<file path="config.mk">
export PLATFORM = asap7
export DESIGN_NAME = moore_pulse_gen_flat
export DESIGN_NICKNAME = d
export VERILOG_FILES = /design/src/rtl/pulse_pkg.sv /design/src/rtl/moore_pulse_gen_if.sv /design/src/rtl/pulse_gap_timer.sv /design/src/rtl/moore_pulse_gen.sv /design/src/flat_wrapper.sv
export SDC_FILE = /design/constraint.sdc
export NUM_CORES = 1
export LEC_CHECK = 0
export ABC_AREA = 1
export ABC_CLOCK_PERIOD_IN_PS = 220
export BUFFER_PORTS_ARGS = -buffer_cell BUFx2_ASAP7_75t_R
export CAP_MARGIN = 10
export CORE_UTILIZATION = 57
export CORNER = TC
export CTS_CLUSTER_DIAMETER = 50
export DETAILED_ROUTE_END_ITERATION = 8
export PLACE_DENSITY_LB_ADDON = 0.05
export SLEW_MARGIN = 20
export SYNTH_ARGS = -nofsm -noshare
export SYNTH_HDL_FRONTEND = slang
export SYNTH_SLANG_ARGS = --single-unit
</file>
<file path="constraint.sdc">
# times in ps, capacitances in fF
create_clock -name clk -period 220 [get_ports clk]
set_input_delay 0 -clock clk [delete_from_list [all_inputs] [get_ports clk]]
set_output_delay 0 -clock clk [all_outputs]
set_load 0.5 [all_outputs]
</file>
<file path="src/rtl/pulse_pkg.sv">
// pulse_pkg: shared state encoding, default widths and pulse polarity for the pulse-train blocks
package pulse_pkg;
    typedef enum logic [1:0] {IDLE = 2'd0, PULSE = 2'd1, GAP = 2'd2, DONE = 2'd3} state_e;
    localparam int CNT_W_DEF = 4;
    localparam int GAP_W_DEF = 4;
    localparam logic PULSE_HIGH = 1'b1;
endpackage

</file>
<file path="src/rtl/moore_pulse_gen_if.sv">
// moore_pulse_gen_if: request/train bundle between a pulse-train requester and the generator
interface moore_pulse_gen_if
    import pulse_pkg::*;
#(
    parameter int CNT_W = CNT_W_DEF,
    parameter int GAP_W = GAP_W_DEF
);
    logic             start;
    logic [CNT_W-1:0] count;
    logic [GAP_W-1:0] gap;
    logic             pulse_out;
    logic             busy;
    logic             done;
    modport master (output start, count, gap, input pulse_out, busy, done);
    modport slave  (input start, count, gap, output pulse_out, busy, done);
endinterface

</file>
<file path="src/rtl/pulse_gap_timer.sv">
// pulse_gap_timer: loadable down-counter flagging that the current cycle is the last one
module pulse_gap_timer
    import pulse_pkg::*;
#(
    parameter int W = GAP_W_DEF
) (
    input  logic         clk,
    input  logic         rst,
    input  logic         load_i,
    input  logic         en_i,
    input  logic [W-1:0] load_val_i,
    output logic         zero_next_o
);
    logic [W-1:0] ctr_q, ctr_d;
    always_comb ctr_d = load_i ? load_val_i : (en_i && ctr_q != '0) ? ctr_q - W'(1) : ctr_q;
    always_ff @(posedge clk) begin
        if (!rst) ctr_q <= '0;
        else      ctr_q <= ctr_d;
    end
    assign zero_next_o = ctr_q == W'(1);
endmodule

</file>
<file path="src/rtl/moore_pulse_gen.sv">
// moore_pulse_gen: emits count one-cycle pulses separated by gap low cycles, then a done strobe
module moore_pulse_gen
    import pulse_pkg::*;
#(
    parameter int CNT_W = CNT_W_DEF,
    parameter int GAP_W = GAP_W_DEF
) (
    input logic               clk,
    input logic               rst,
    moore_pulse_gen_if.slave  pg
);
    state_e           state_q, state_d;
    logic [CNT_W-1:0] rem_q, rem_d;
    logic [GAP_W-1:0] gap_len_q, gap_len_d;
    logic             gap_load, gap_en, gap_last;
    pulse_gap_timer #(.W(GAP_W)) u_gap (
        .clk         (clk),
        .rst         (rst),
        .load_i      (gap_load),
        .en_i        (gap_en),
        .load_val_i  (gap_len_q),
        .zero_next_o (gap_last)
    );
    always_comb begin
        state_d   = state_q;
        rem_d     = rem_q;
        gap_len_d = gap_len_q;
        gap_load  = 1'b0;
        gap_en    = 1'b0;
        case (state_q)
            IDLE: if (pg.start) begin
                rem_d     = pg.count;
                gap_len_d = (pg.gap == '0) ? GAP_W'(1) : pg.gap;
                state_d   = (pg.count != '0) ? PULSE : DONE;
            end
            PULSE: begin
                rem_d    = rem_q - CNT_W'(1);
                gap_load = rem_q != CNT_W'(1);
                state_d  = (rem_q == CNT_W'(1)) ? DONE : GAP;
            end
            GAP: begin
                gap_en  = 1'b1;
                state_d = gap_last ? PULSE : GAP;
            end
            DONE:    state_d = IDLE;
            default: state_d = IDLE;
        endcase
    end
    always_ff @(posedge clk) begin
        if (!rst) begin
            state_q   <= IDLE;
            rem_q     <= '0;
            gap_len_q <= '0;
        end else begin
            state_q   <= state_d;
            rem_q     <= rem_d;
            gap_len_q <= gap_len_d;
        end
    end
    // Outputs depend on registered state only, so inputs never reach them combinationally
    assign pg.pulse_out = (state_q == PULSE) ? PULSE_HIGH : ~PULSE_HIGH;
    assign pg.done      = state_q == DONE;
    assign pg.busy      = state_q != IDLE;
endmodule

</file>
<file path="src/flat_wrapper.sv">
// flat-port wrapper written by rule: the top's interface ports become plain ports
module moore_pulse_gen_flat import pulse_pkg::*;
#(
    parameter int CNT_W = CNT_W_DEF,
    parameter int GAP_W = GAP_W_DEF
)
  (clk, rst, pg_start, pg_count, pg_gap, pg_pulse_out, pg_busy, pg_done);
  moore_pulse_gen_if #(.CNT_W(CNT_W), .GAP_W(GAP_W)) pg_i ();
  input logic clk;
  input logic rst;
  input wire logic [$bits(pg_i.start)-1:0] pg_start;
  input wire logic [$bits(pg_i.count)-1:0] pg_count;
  input wire logic [$bits(pg_i.gap)-1:0] pg_gap;
  output wire logic [$bits(pg_i.pulse_out)-1:0] pg_pulse_out;
  output wire logic [$bits(pg_i.busy)-1:0] pg_busy;
  output wire logic [$bits(pg_i.done)-1:0] pg_done;
  assign pg_i.start = pg_start;
  assign pg_i.count = pg_count;
  assign pg_i.gap = pg_gap;
  assign pg_pulse_out = pg_i.pulse_out;
  assign pg_busy = pg_i.busy;
  assign pg_done = pg_i.done;
  moore_pulse_gen #(.CNT_W(CNT_W), .GAP_W(GAP_W)) u_core (.clk(clk), .rst(rst), .pg(pg_i));
endmodule
</file>
<file path="asap7_excerpts/config.mk">
# Excerpt of asap7/config.mk
# A value set with ?= is a default, which the design's own settings replace.
export DONT_USE_CELLS          = *x1p*_ASAP7* *xp*_ASAP7*
export DONT_USE_CELLS          += SDF* ICG*
export MIN_ROUTING_LAYER       ?= M2
export MIN_CLK_ROUTING_LAYER   ?= M4
export MAX_ROUTING_LAYER       ?= M7
</file>
<file path="asap7_excerpts/tech.lef">
# Excerpt of asap7/lef/asap7_tech_1x_201209.lef
LAYER M1
  TYPE ROUTING ;
  DIRECTION VERTICAL ;
  PITCH 0.036 ;
  WIDTH 0.018 ;
END M1
LAYER M2
  TYPE ROUTING ;
  DIRECTION HORIZONTAL ;
  WIDTH 0.018 ;
  PITCH 0.045 0.036 ;
END M2
LAYER M3
  TYPE ROUTING ;
  DIRECTION VERTICAL ;
  PITCH 0.036 ;
  WIDTH 0.018 ;
END M3
LAYER M4
  TYPE ROUTING ;
  DIRECTION HORIZONTAL ;
  PITCH 0.048 ;
  WIDTH 0.024 ;
END M4
LAYER M5
  TYPE ROUTING ;
  DIRECTION VERTICAL ;
  PITCH 0.048 ;
  WIDTH 0.024 ;
END M5
LAYER M6
  TYPE ROUTING ;
  DIRECTION HORIZONTAL ;
  PITCH 0.064 ;
  WIDTH 0.032 ;
END M6
LAYER M7
  TYPE ROUTING ;
  DIRECTION VERTICAL ;
  PITCH 0.064 ;
  WIDTH 0.032 ;
  TYPE ROUTING ;
  DIRECTION VERTICAL ;
END M7
# Excerpt of asap7/lef/asap7sc7p5t_28_R_1x_220121a.lef
SITE asap7sc7p5t
  CLASS CORE ;
  SIZE 0.054 BY 0.270 ;
END asap7sc7p5t
</file>
<file path="asap7_excerpts/setRC.tcl">
# Excerpt of asap7/setRC.tcl
# kohm/um and fF/um, for estimates until the routed wires are extracted.
set_layer_rc -layer M2 -resistance 4.62311E-02 -capacitance 1.84542E-01
set_layer_rc -layer M3 -resistance 3.63251E-02 -capacitance 1.53955E-01
set_layer_rc -layer M4 -resistance 2.03083E-02 -capacitance 1.89434E-01
set_layer_rc -layer M5 -resistance 1.93005E-02 -capacitance 1.71593E-01
set_layer_rc -layer M6 -resistance 1.18619E-02 -capacitance 1.76146E-01
set_layer_rc -layer M7 -resistance 1.25311E-02 -capacitance 1.47030E-01
set_wire_rc -signal -resistance 3.23151E-02 -capacitance 1.73323E-01
set_wire_rc -clock -resistance 5.13971E-02 -capacitance 1.44549E-01
</file>
<file path="asap7_excerpts/cells.lib">
/* Excerpt of the cell library that the flow read, with its values unchanged. Cells: for some kinds
   of gate, the type with the most instances after synthesis of the first run. Some cells of the
   worst setup path after layout of the first run are included. Some of that path's arcs have their
   delay table, with only the index points near the path's slews and loads. Of an arc's conditions,
   only those that set its delay on the path are kept. Units and nominal conditions, the same in
   each file, are given once. Everything else is left out. */
/* asap7/lib/NLDM/asap7sc7p5t_AO_RVT_TT_nldm_211120.lib.gz */
library (asap7sc7p5t_AO_RVT_TT_nldm_211120) {
  delay_model : table_lookup;
  capacitive_load_unit (1,ff);
  leakage_power_unit : "1pW";
  time_unit : "1ps";
  voltage_unit : "1V";
  nom_temperature : 25;
  nom_voltage : 0.7;
  operating_conditions (PVT_0P7V_25C) {
    process : 1;
    temperature : 25;
    voltage : 0.7;
  }
  lu_table_template (delay_template_7x7_x1) {
    variable_1 : input_net_transition;
    variable_2 : total_output_net_capacitance;
  }
  cell (AOI21x1_ASAP7_75t_R) {
    area : 0.11664;
    pin (Y) {
      direction : output;
      function : "(!A1 * !B) + (!A2 * !B)";
      max_capacitance : 23.04;
      timing () {
        related_pin : "B";
        timing_sense : negative_unate;
        timing_type : combinational;
        when : "(A1 * !A2)";
        cell_rise (delay_template_7x7_x1) {
          index_1 ("20, 40");
          index_2 ("0.72, 1.44");
          values ( \
            "14.8806, 17.9231", \
            "19.17, 23.2923" \
          );
        }
      }
    }
    pin (A1) {
      direction : input;
      capacitance : 1.11252;
      rise_capacitance : 1.09883;
      fall_capacitance : 1.11252;
    }
    pin (A2) {
      direction : input;
      capacitance : 0.963289;
      rise_capacitance : 0.963289;
      fall_capacitance : 0.962465;
    }
    pin (B) {
      direction : input;
      capacitance : 1.13437;
      rise_capacitance : 1.13437;
      fall_capacitance : 1.1324;
    }
  }
}
/* asap7/lib/NLDM/asap7sc7p5t_INVBUF_RVT_TT_nldm_220122.lib.gz */
library (asap7sc7p5t_INVBUF_RVT_TT_nldm_211120) {
  lu_table_template (delay_template_7x7_x1) {
    variable_1 : input_net_transition;
    variable_2 : total_output_net_capacitance;
  }
  cell (BUFx6f_ASAP7_75t_R) {
    area : 0.1458;
    pin (Y) {
      direction : output;
      function : "A";
      max_capacitance : 184.32;
      timing () {
        related_pin : "A";
        timing_sense : positive_unate;
        timing_type : combinational;
        cell_rise (delay_template_7x7_x1) {
          index_1 ("10, 20");
          index_2 ("11.52, 23.04");
          values ( \
            "23.095, 31.0416", \
            "26.3731, 34.3126" \
          );
        }
      }
    }
    pin (A) {
      direction : input;
      capacitance : 1.20287;
      rise_capacitance : 1.20169;
      fall_capacitance : 1.20287;
    }
  }
  cell (INVx1_ASAP7_75t_R) {
    area : 0.04374;
    leakage_power () {
      value : 51.1588;
    }
    pin (Y) {
      direction : output;
      function : "!A";
      max_capacitance : 46.08;
    }
    pin (A) {
      direction : input;
      capacitance : 0.619928;
      rise_capacitance : 0.619928;
      fall_capacitance : 0.619647;
    }
  }
}
/* asap7/lib/NLDM/asap7sc7p5t_OA_RVT_TT_nldm_211120.lib.gz */
library (asap7sc7p5t_OA_RVT_TT_nldm_211120) {
  lu_table_template (delay_template_7x7_x1) {
    variable_1 : input_net_transition;
    variable_2 : total_output_net_capacitance;
  }
  cell (OAI21x1_ASAP7_75t_R) {
    area : 0.11664;
    leakage_power () {
      value : 140.085;
    }
    pin (Y) {
      direction : output;
      function : "(!A1 * !A2) + (!B)";
      max_capacitance : 46.08;
      timing () {
        related_pin : "B";
        timing_sense : negative_unate;
        timing_type : combinational;
        when : "(!A1 * A2)";
        cell_fall (delay_template_7x7_x1) {
          index_1 ("20, 40");
          index_2 ("0.72, 1.44");
          values ( \
            "12.418, 15.0063", \
            "15.9785, 19.4435" \
          );
        }
      }
    }
    pin (A1) {
      direction : input;
      capacitance : 1.1124;
      rise_capacitance : 1.1124;
      fall_capacitance : 1.09705;
    }
    pin (A2) {
      direction : input;
      capacitance : 0.952497;
      rise_capacitance : 0.952497;
      fall_capacitance : 0.952422;
    }
    pin (B) {
      direction : input;
      capacitance : 1.25069;
      rise_capacitance : 1.24855;
      fall_capacitance : 1.25069;
    }
  }
}
/* asap7/lib/NLDM/asap7sc7p5t_SEQ_RVT_TT_nldm_220123.lib */
library (asap7sc7p5t_SEQ_RVT_TT_nldm_220123) {
  lu_table_template (delay_template_7x7) {
    variable_1 : input_net_transition;
    variable_2 : total_output_net_capacitance;
  }
  cell (DFFHQNx1_ASAP7_75t_R) {
    area : 0.2916;
    leakage_power () {
      value : 229.737;
    }
    pin (QN) {
      direction : output;
      function : "IQN";
      max_capacitance : 46.08;
    }
    pin (CLK) {
      direction : input;
      capacitance : 0.474736;
      rise_capacitance : 0.474467;
      fall_capacitance : 0.474736;
    }
    pin (D) {
      direction : input;
      capacitance : 0.558822;
      rise_capacitance : 0.558822;
      fall_capacitance : 0.555706;
    }
    ff (IQN,IQNN) {
      clocked_on : "CLK";
      next_state : "!D";
    }
  }
  cell (DFFHQNx2_ASAP7_75t_R) {
    area : 0.30618;
    pin (QN) {
      direction : output;
      function : "IQN";
      max_capacitance : 92.16;
      timing () {
        related_pin : "CLK";
        timing_sense : non_unate;
        timing_type : rising_edge;
        cell_rise (delay_template_7x7) {
          index_1 ("20, 40");
          index_2 ("1.44, 2.88, 5.76");
          values ( \
            "59.1158, 64.8046, 73.7333", \
            "64.5483, 70.2242, 79.159" \
          );
        }
      }
    }
    pin (CLK) {
      direction : input;
      capacitance : 0.474859;
      rise_capacitance : 0.474859;
      fall_capacitance : 0.474516;
    }
    pin (D) {
      direction : input;
      capacitance : 0.559029;
      rise_capacitance : 0.559029;
      fall_capacitance : 0.555874;
    }
    ff (IQN,IQNN) {
      clocked_on : "CLK";
      next_state : "!D";
    }
  }
}
/* asap7/lib/NLDM/asap7sc7p5t_SIMPLE_RVT_TT_nldm_211120.lib.gz */
library (asap7sc7p5t_SIMPLE_RVT_TT_nldm_211120) {
  cell (NAND2x1_ASAP7_75t_R) {
    area : 0.08748;
    leakage_power () {
      value : 91.2355;
    }
    pin (Y) {
      direction : output;
      function : "(!A) + (!B)";
      max_capacitance : 46.08;
    }
    pin (A) {
      direction : input;
      capacitance : 0.990183;
      rise_capacitance : 0.990183;
      fall_capacitance : 0.953971;
    }
    pin (B) {
      direction : input;
      capacitance : 0.990331;
      rise_capacitance : 0.988843;
      fall_capacitance : 0.990331;
    }
  }
  cell (NOR2x1_ASAP7_75t_R) {
    area : 0.08748;
    leakage_power () {
      value : 82.0628;
    }
    pin (Y) {
      direction : output;
      function : "(!A * !B)";
      max_capacitance : 46.08;
    }
    pin (A) {
      direction : input;
      capacitance : 1.00136;
      rise_capacitance : 0.963743;
      fall_capacitance : 1.00136;
    }
    pin (B) {
      direction : input;
      capacitance : 1.01718;
      rise_capacitance : 1.01718;
      fall_capacitance : 1.01471;
    }
  }
}
</file>
* After elaboration in Yosys (flattened, before gate mapping) *
Cells that the tools add are included.

word-level totals
  register bits = 14
  input port bits = 11
  logic and storage cells = 36
  output and inout bits = 3

operators by class
  reductions and logical operators = 10
  equal/unequal tests = 7
  add/subtract/negate cells = 2
  mux-type cells = 13

operators by type and width
  cell                                                  count
  2-to-1 mux 4 bit                                      4
  equality test 4 x 1 -> 1 bit (second input constant)  2
  case mux 2 bit (4 select lines)                       1
  case mux 4 bit (2 select lines)                       1
  nonzero test 4 bit                                    2
  subtractor 4 x 1 -> 4 bit (second input constant)     2
  2-to-1 mux 2 bit                                      3
  nonzero test 2 bit                                    3
  equality test 2 bit (second input constant)           2
  zero test 4 bit                                       1
  2-to-1 mux 1 bit                                      4
  != test 4 x 1 -> 1 bit (second input constant)        1
  AND reduction 2 bit                                   2
  equality test 2 x 1 -> 1 bit (second input constant)  1
  zero test 2 bit                                       1
  != test 2 bit (second input constant)                 1
  logical AND 1 bit                                     1

* Depth between registers and ports, before layout *
Gate-level depths: netlist of the first run.

  depth after elaboration = 5
  mapped depth = 8
  gate-level depth less buffers = 6

* Hierarchy *
From an unflattened synthesis of the first run, not the netlist that was laid out.

second synthesis, totals
  cell total of the unflattened synthesis = 119
  area, all modules = 14.493 um^2

by module, submodules not included
  module           area an instance (um^2)  cells each  sequential area each (um^2)  times used
  moore_pulse_gen  9.754                    80          2.916                        1
  pulse_gap_timer  4.738                    39          1.166                        1

* Worst setup path after synthesis of the first run *
OpenSTA, ideal clock, no wires.

  kind = register to register
  start = reg u_core.state_q[1]
  end = reg u_core.u_gap.ctr_q[1]
  path slack = 14.1 ps
  stages on the path, launching flop included = 9
  clock period less this slack = 205.9 ps
  data arrival time = 184.4 ps
  path buffers = 2
  data required time = 198.5 ps
  library setup time = 21.5 ps
  cell sequence = DFFHQNx1 > BUFx12f > INVx8 > NOR2x2 > OAI21x1 > BUFx6f > OAI21x1 > OAI21x1 > AOI21x1

on the way
  cells in the longest elaborated chain, start to end = 4
  elaborated cells on any way between the ends = 7
  classes of those cells = eq/ne (2); mux (3); reduce/logical (2)

RTL lines
  what                                 line                   source
  from (decl)                          moore_pulse_gen.sv:12  state_e state_q, state_d;
  from (signal assigned)               moore_pulse_gen.sv:55  state_q <= state_d;
  equality test 2 bit                  moore_pulse_gen.sv:30  case (state_q)
  2-to-1 mux 1 bit                     moore_pulse_gen.sv:30
  logical AND 1 bit                    pulse_gap_timer.sv:15  always_comb ctr_d = load_i ? load_val_i : (en_i && ctr_q != '0) ? ctr_q - W'(1) : ctr_q;
  nonzero test 2 bit (no source line)  -
  to (signal assigned)                 pulse_gap_timer.sv:18  else ctr_q <= ctr_d;
  to (decl)                            pulse_gap_timer.sv:14  logic [W-1:0] ctr_q, ctr_d;

Parallel ways exist; a longest one is shown, timed or not.
A chain may end at the register's enable or synchronous reset.

* Worst setup path in the final report of the first run *
  start = reg u_core.state_q[1]
  end = reg u_core.rem_q[1]

on the way
  cells in the longest elaborated chain, start to end = 3
  elaborated cells on any way between the ends = 6
  classes of those cells = eq/ne (2); mux (1); reduce/logical (3)

RTL lines
  what                                                                         line                   source
  equality test 2 x 1 -> 1 bit / zero test 2 bit (equally long branches)       moore_pulse_gen.sv:30
  nonzero test 2 bit (no source line) / != test 2 bit (equally long branches)  -
  AND reduction 2 bit (no source line)                                         -
  to (signal assigned)                                                         moore_pulse_gen.sv:56  rem_q <= rem_d;
  to (decl)                                                                    moore_pulse_gen.sv:13  logic [CNT_W-1:0] rem_q, rem_d;

Parallel ways exist; a longest one is shown, timed or not.

* Use of the excerpt's cells after synthesis of the first run *
instances and area
  cell type                      count  area of all instances (um^2)
  INVx1                          17     0.744
  NOR2x1                         16     1.400
  DFFHQNx1                       14     4.082
  NAND2x1                        12     1.050
  OAI21x1                        11     1.283
  AOI21x1                        9      1.050
  BUFx6f                         2      0.292
  types not in the excerpt (20)  37     4.374
  all cells                      118    14.274

* Slew, load and delay along the final worst setup path of the first run *
With extracted wires. A load is pins plus wire; the timer also models wire resistance, so a delay can differ from the table's value at that load.

launch
  kind = register to register
  launch clock arrival = 43.0 ps

arc by arc
  cell type  arc        edge in and out  wire delay to the input (ps)  input slew (ps)  output load (fF)  arc delay (ps)
  DFFHQNx2   CLK to QN  rise to rise     0.0                           27.6             1.22              60.3
  BUFx6f     A to Y     rise to rise     0.0                           19.8             11.74             25.6
  INVx8      A to Y     rise to fall     1.2                           23.1             2.82              8.6
  BUFx3      A to Y     fall to fall     0.1                           8.4              3.04              20.1
  AO21x1     B to Y     fall to fall     0.5                           12.0             3.43              32.4
  AOI21x1    B to Y     fall to rise     0.4                           28.7             1.30              19.6
  OAI21x1    B to Y     rise to fall     0.1                           22.5             1.43              15.5
  AOI21x1    A2 to Y    fall to rise     0.2                           17.1             0.70              13.3

end of the path
  data arrival time = 240.8 ps
  data required time = 250.6 ps
  path slack = 9.8 ps

==> out/qor.yml, run 1 <==
synth:
  syn-num-nets: 129
  syn_inst: 118
  synth-xor-area-share_pct: 3.371
  ys_types: 27
  yosys.area_share.simple_pct: 28.19
  syn_area_per_cell_um2: 0.1210
  synth_compound_area_share_pct: 27.89
  synth_comb_area_leader: "simple AND/OR/NAND/NOR gates"
  synth_fa_ha_area_share_pct: 0
  yosys_warnings: 1
  synth_seq_area_share_pct: 28.60
  synth-seq-cells: 14
  syn_area_um2: 14.27
sta:
  hold_viol: 0
  worstMarginPinSlew_ps: 56.34
  fin_crit_ps: 210.2
  maxSlewHeadroom_pct: 82.39
  fin_crit_sh_pct: 95.56
  max_freq_ghz: 4.757
  setup_viol: 0
  finClkSkew_ps: 2.895
  setup_ws_ps: 9.774
  finalMaxSlewViolations: 0
  rsz0062_at_grt: "false"
power:
  p_leak_nw: 15.53
  p_per_area_nw_per_um2: 18640
  peakVddDrop_mv: 7.550
  p_total_mw: 0.3469
clock_tree:
  cts-root-buf: "BUFx2"
  cts_buffer_depth: 2
  clk_pin_slew_ps: 28
  insertion_delay_ps: 43
  clkSinkCount: 14
  numCtsBuffers: 3
  h-tree-depth: 1
  tritoncts: "built"
final_layout:
  drive_gt1_share_pct: 41.61
  area_delta_synth_final_pct: 30.34
  layoutNonFillerInstCount: 197
  layout_commonest_cell: "BUFx2"
  antennaDiodeCount: 0
  final_cell_mix: "BUFx2 (30), INVx1 (17), NOR2x1 (16)"
  post-route-util_pct: 77.05
  fin_nets: 173
worst_setup_path:
  cp.required_ps: 251
  critPathMaxFanout: 7
  ff2ff_path_depth: 7
  cp-end-kind: "flop"
  crit_path_start_kind: "flop"
  criticalPathCategory: "reg2reg"
  arrival_ps: 241
global_route:
  track_usage_pct: 6.800
  grt_pass1_wl_um: 437
  globalRouteOverflowTotal: 0
  grt_max_degree: 11
  first_global_vias: 1121
drt:
  drt-total-wl_um: 259
  drtIter0Drc: 8
  via_per_inst: 5.731
  post-route-drc-count: 0
  ant_nets: 0
  wl_per_cell_um: 1.315
  drt_pass1_iterations: 2
  vias: 1129
floorplanning:
  core_um2: 24.14
  die_h_um: 7.004
  ios: 14
  initial_core_util_pct: 59.12
  dieWidth_um: 7.004
  die_area_um2: 49.06
  rows: 18
placement:
  hpwl_um: 205.7
  place_ws_ps: -11.04
  place_inst: 178
  port_buffers: 13
  place_congestion: 0.5106
min_path:
  min_path_type: "in2reg"
  whs_path_depth: 4
outcome:
  outcome: "complete, no violations"
job:
  drv_cap: 0
-- logic make-up (layout without fill, tap and decap cells) --
kind of cell	after synthesis	after routing
flops	14	14
simple gates	41	41
xor+xnor	3	3
buf+inv	25	68
compound gates	35	35
-- per-stage QoR --
step / hold WS [ps] / instance area [um2] / TNS [ps]
after floorplan: 8.211 / 14.27 / 0
after global placement: 28.98 / 17.09 / -33.00
after detailed placement: 29.17 / 17.09 / -58.40
after CTS: 0.7152 / 18.52 / 0
after global routing: 2.179 / 18.60 / 0
final: 1.945 / 18.60 / 0
-- cells in the mapped netlist --
cell type	instances	share of area (%)
INVx1	17	5.2
NOR2x1	16	9.8
DFFHQNx1	14	29
NAND2x1	12	7.4
OAI21x1	11	9.0
AOI21x1	9	7.4
OA21x2	7	5.0
AO21x1	4	2.5
NAND3x1	3	3.4
AND3x1	2	1.2
BUFx2	2	1.0
BUFx6f	2	2.0
INVx2	2	0.82
OA211x2	2	1.6
OR3x1	2	1.2
XOR2x2	2	2.2
AND2x2	1	0.61
AND4x1	1	0.72
AOI221x1	1	1.4
AOI22x1	1	1.0
BUFx12f	1	1.8
INVx8	1	1.0
NAND2x2	1	1.0
NOR2x2	1	1.0
NOR3x1	1	1.1
OR4x1	1	0.72
XNOR2x2	1	1.1
-- timing repair --
action                                 in CTS  in global routing
gates resized for setup                     1                  0
gates cloned                                0                  0
endpoints found under the hold margin      10                  0
setup endpoints to repair                  11                  5
hold buffers                               14                  0
setup buffers                               1                  1
-- layout make-up --
type | instances | area, um2
multi-input combinational | 79 | 8.486
fill | 124 | 5.540
sequential | 14 | 4.097
timing repair buffer | 44 | 3.630
tap | 36 | 1.050
inverter | 20 | 1.006
clock buffer | 4 | 0.3353
-- path summary, 6_finish.rpt --
path / start / endpoint / slack, ps
worst max-delay path: u_core.state_q[1] / u_core.rem_q[1] / 10
worst min-delay path: pg_gap[2] / u_core.gap_len_q[0] / 2
worst max register to register: u_core.state_q[1] / u_core.rem_q[1] / 10
worst min register to register: u_core.gap_len_q[0] / u_core.gap_len_q[0] / 64
-- per-layer routing --
layer,GRT usage [%],up-vias,wire (um)
M7,0,-,0
M6,0,0,0
M5,2.498,0,12
M4,2.022,14,17
M3,14.39,48,131
M2,14.07,601,98
M1,-,466,-
-- sequential cells by signal (all words and copies together) (netlist names) --
signal / count
u_core.u_gap.ctr_q: 4
u_core.gap_len_q: 4
u_core.state_q: 2
u_core.rem_q: 4
-- critical path, cell delays in order (launching register included) --
cell and delay (ps):
DFFHQNx2 60, BUFx6f 26, INVx8 9, BUFx3 20, AO21x1 32, AOI21x1 20, OAI21x1 15, AOI21x1 13
-- power breakdown --
group | total, mW | switching (mW) | internal [mW]
Sequential | 0.113 | 0.0135 | 0.0997
Clock | 0.0490 | 0.0267 | 0.0223
Combinational | 0.185 | 0.0970 | 0.0876
Note: power is estimated with default switching activity, not from simulation.
==> run 2: changes to the inputs <==
--- a/config.mk
+++ b/config.mk
@@ -9,7 +9,9 @@
 export ABC_CLOCK_PERIOD_IN_PS = 220
 export BUFFER_PORTS_ARGS = -buffer_cell BUFx2_ASAP7_75t_R
 export CAP_MARGIN = 10
-export CORE_UTILIZATION = 57
+export CELL_PAD_IN_SITES_DETAIL_PLACEMENT = 1
+export CELL_PAD_IN_SITES_GLOBAL_PLACEMENT = 1
+export CORE_UTILIZATION = 44
 export CORNER = TC
 export CTS_CLUSTER_DIAMETER = 50
 export DETAILED_ROUTE_END_ITERATION = 8
==> out/qor.yml, run 2 (synthesis gave the netlist of run 1 again) <==
outcome:
  outcome: "finished, violations left"
  violations: "setup timing"
sta:
  fin_crit_sh_pct: 100.9
  finClkSkew_ps: 3.189
  max_freq_ghz: 4.503
  rsz0062_at_grt: "true"
  maxSlewHeadroom_pct: 72.35
  setup_viol: 2
  hold_viol: 0
  finalMaxSlewViolations: 0
  setup_ws_ps: -2.083
  fin_crit_ps: 222.1
  worstMarginPinSlew_ps: 88.46
drt:
  wl_per_cell_um: 1.505
  drtIter0Drc: 4
  drt_pass1_iterations: 2
  ant_nets: 0
  drt-total-wl_um: 307
  vias: 1126
  post-route-drc-count: 0
  via_per_inst: 5.520
min_path:
  min_path_type: "in2reg"
final_layout:
  final_cell_mix: "BUFx2 (31), BUFx3 (17), INVx1 (16)"
  layoutNonFillerInstCount: 204
  layout_commonest_cell: "BUFx2"
  largestRegisters: "u_core.gap_len_q x4, u_core.rem_q x4, u_core.u_gap.ctr_q x4"
  area_delta_synth_final_pct: 33.09
  seq_area_um2: 4.097
  fin_nets: 176
  multiInputGateArea_um2: 8.544
  post-route-util_pct: 62.64
  fillers: 250
  drive_gt1_share_pct: 43.90
  antennaDiodeCount: 0
floorplanning:
  die_area_um2: 59.21
  rows: 20
  core_um2: 30.33
  dieWidth_um: 7.695
  initial_core_util_pct: 47.07
  ios: 14
  die_h_um: 7.695
power:
  p_per_area_nw_per_um2: 18530
  p_total_mw: 0.3521
  p_leak_nw: 15.87
  peakVddDrop_mv: 8.738
worst_setup_path:
  criticalPathCategory: "reg2reg"
  ff2ff_path_depth: 7
  critPathMaxFanout: 6
  worstPathCellList: "BUFx6f > NAND2x2 > NOR2x1 > INVx1 > NAND2x1 > NOR2x1 > AND3x1"
  arrival_ps: 257
  critPathCapture: "u_core.state_q[1]"
  crit_buf_inv: 2
  crit_slowest_cell: "DFFHQNx2"
  cp-end-kind: "flop"
  cp_common_cell: "NOR2x1"
  reg2reg_to: "u_core.state_q[1]"
  cpPeakStageDelay_ps: 80
  cp-startpoint: "u_core.state_q[1]"
  cp.required_ps: 255
  cp_num_cells: 7
  rrSetupSlack_ps: -2
  critPathTopFamily: "simple AND/OR/NAND/NOR gates"
  crit_path_start_kind: "flop"
  timing.rr.start: "u_core.state_q[1]"
clock_tree:
  numCtsBuffers: 3
  cts-root-buf: "BUFx2"
  h-tree-depth: 1
  clk_pin_slew_ps: 29
  tritoncts: "built"
  cts_buffer_depth: 2
  clkSinkCount: 14
  insertion_delay_ps: 44
global_route:
  grt_max_degree: 11
  globalRouteOverflowTotal: 0
  track_usage_pct: 6.755
  grt_pass1_wl_um: 505
  first_global_vias: 1154
placement:
  place_congestion: 0.5056
  hpwl_um: 216.3
  place_inst: 178
  port_buffers: 13
job:
  drv_cap: 0
run 2: cell types whose count changed in the layout (fill, tap and decap cells not counted), sizes merged:
cell  change
BUF       +3
run 2: metal layers:
metal	track usage (%)	wire (um)	up-vias
M2	14.12	119	597
M6	0	0	0
M1	-	-	472
M7	0	0	-
M4	2.403	21	12
M5	2.670	10	0
M3	13.63	155	45
run 2: report_power, final:
group / leakage, nW / switching (mW) / internal [mW] / total (mW)
clock: 0.341 / 0.0272 / 0.0223 / 0.0495
sequential: 3.21 / 0.0154 / 0.0997 / 0.115
combinational: 12.3 / 0.0977 / 0.0897 / 0.187
total: 15.9 / 0.140 / 0.212 / 0.352
run 2: layout make-up:
class                   count  share of cell area, %
repair buffers             47                  20.11
well taps                  40                  6.140
multi-input cells          79                  44.97
flip-flops and latches     14                  21.57
clock buffers               4                  1.765
inverters                  20                  5.449
run 2: timing repair:
action / in CTS / in global routing
pin swaps: 3 / 1
hold buffers: 15 / 0
setup buffers: 3 / 4
endpoints found under the hold margin: 10 / 0
endpoints found under the setup margin: 13 / 10
gates resized for setup: 4 / 2
run 2: how the worst min path moves through the flow:
stage | end | cells past startpoint | from
3_3_place_gp | u_core.gap_len_q[3] | 2 | pg_gap[3]
3_5_place_dp | u_core.gap_len_q[3] | 2 | pg_gap[3]
6_report | u_core.gap_len_q[1] | 3 | pg_gap[1]
2_1_floorplan | u_core.rem_q[2] | 2 | pg_count[2]
4_1_cts | u_core.gap_len_q[2] | 3 | pg_gap[2]
5_1_grt | u_core.gap_len_q[1] | 3 | pg_gap[1]
run 2: metrics by stage:
stage | setup slack [ps] | hold slack [ps] | instance area [um2] | setup TNS, ps
final | -2.083 | 2.805 | 19.00 | -4.028
after global routing | -8.429 | 1.167 | 19.00 | -35.93
after CTS | -2.737 | 2.067 | 18.62 | -7.238
after detailed placement | -14.84 | 28.99 | 16.80 | -97.29
after global placement | -12.04 | 28.83 | 16.80 | -79.14
after floorplan | 14.06 | 8.211 | 14.27 | 0
run 2: tightest hold or removal path, cell delays in order:
cell	delay [ps]
BUFx2	15
BUFx2	18
OA211x2	30
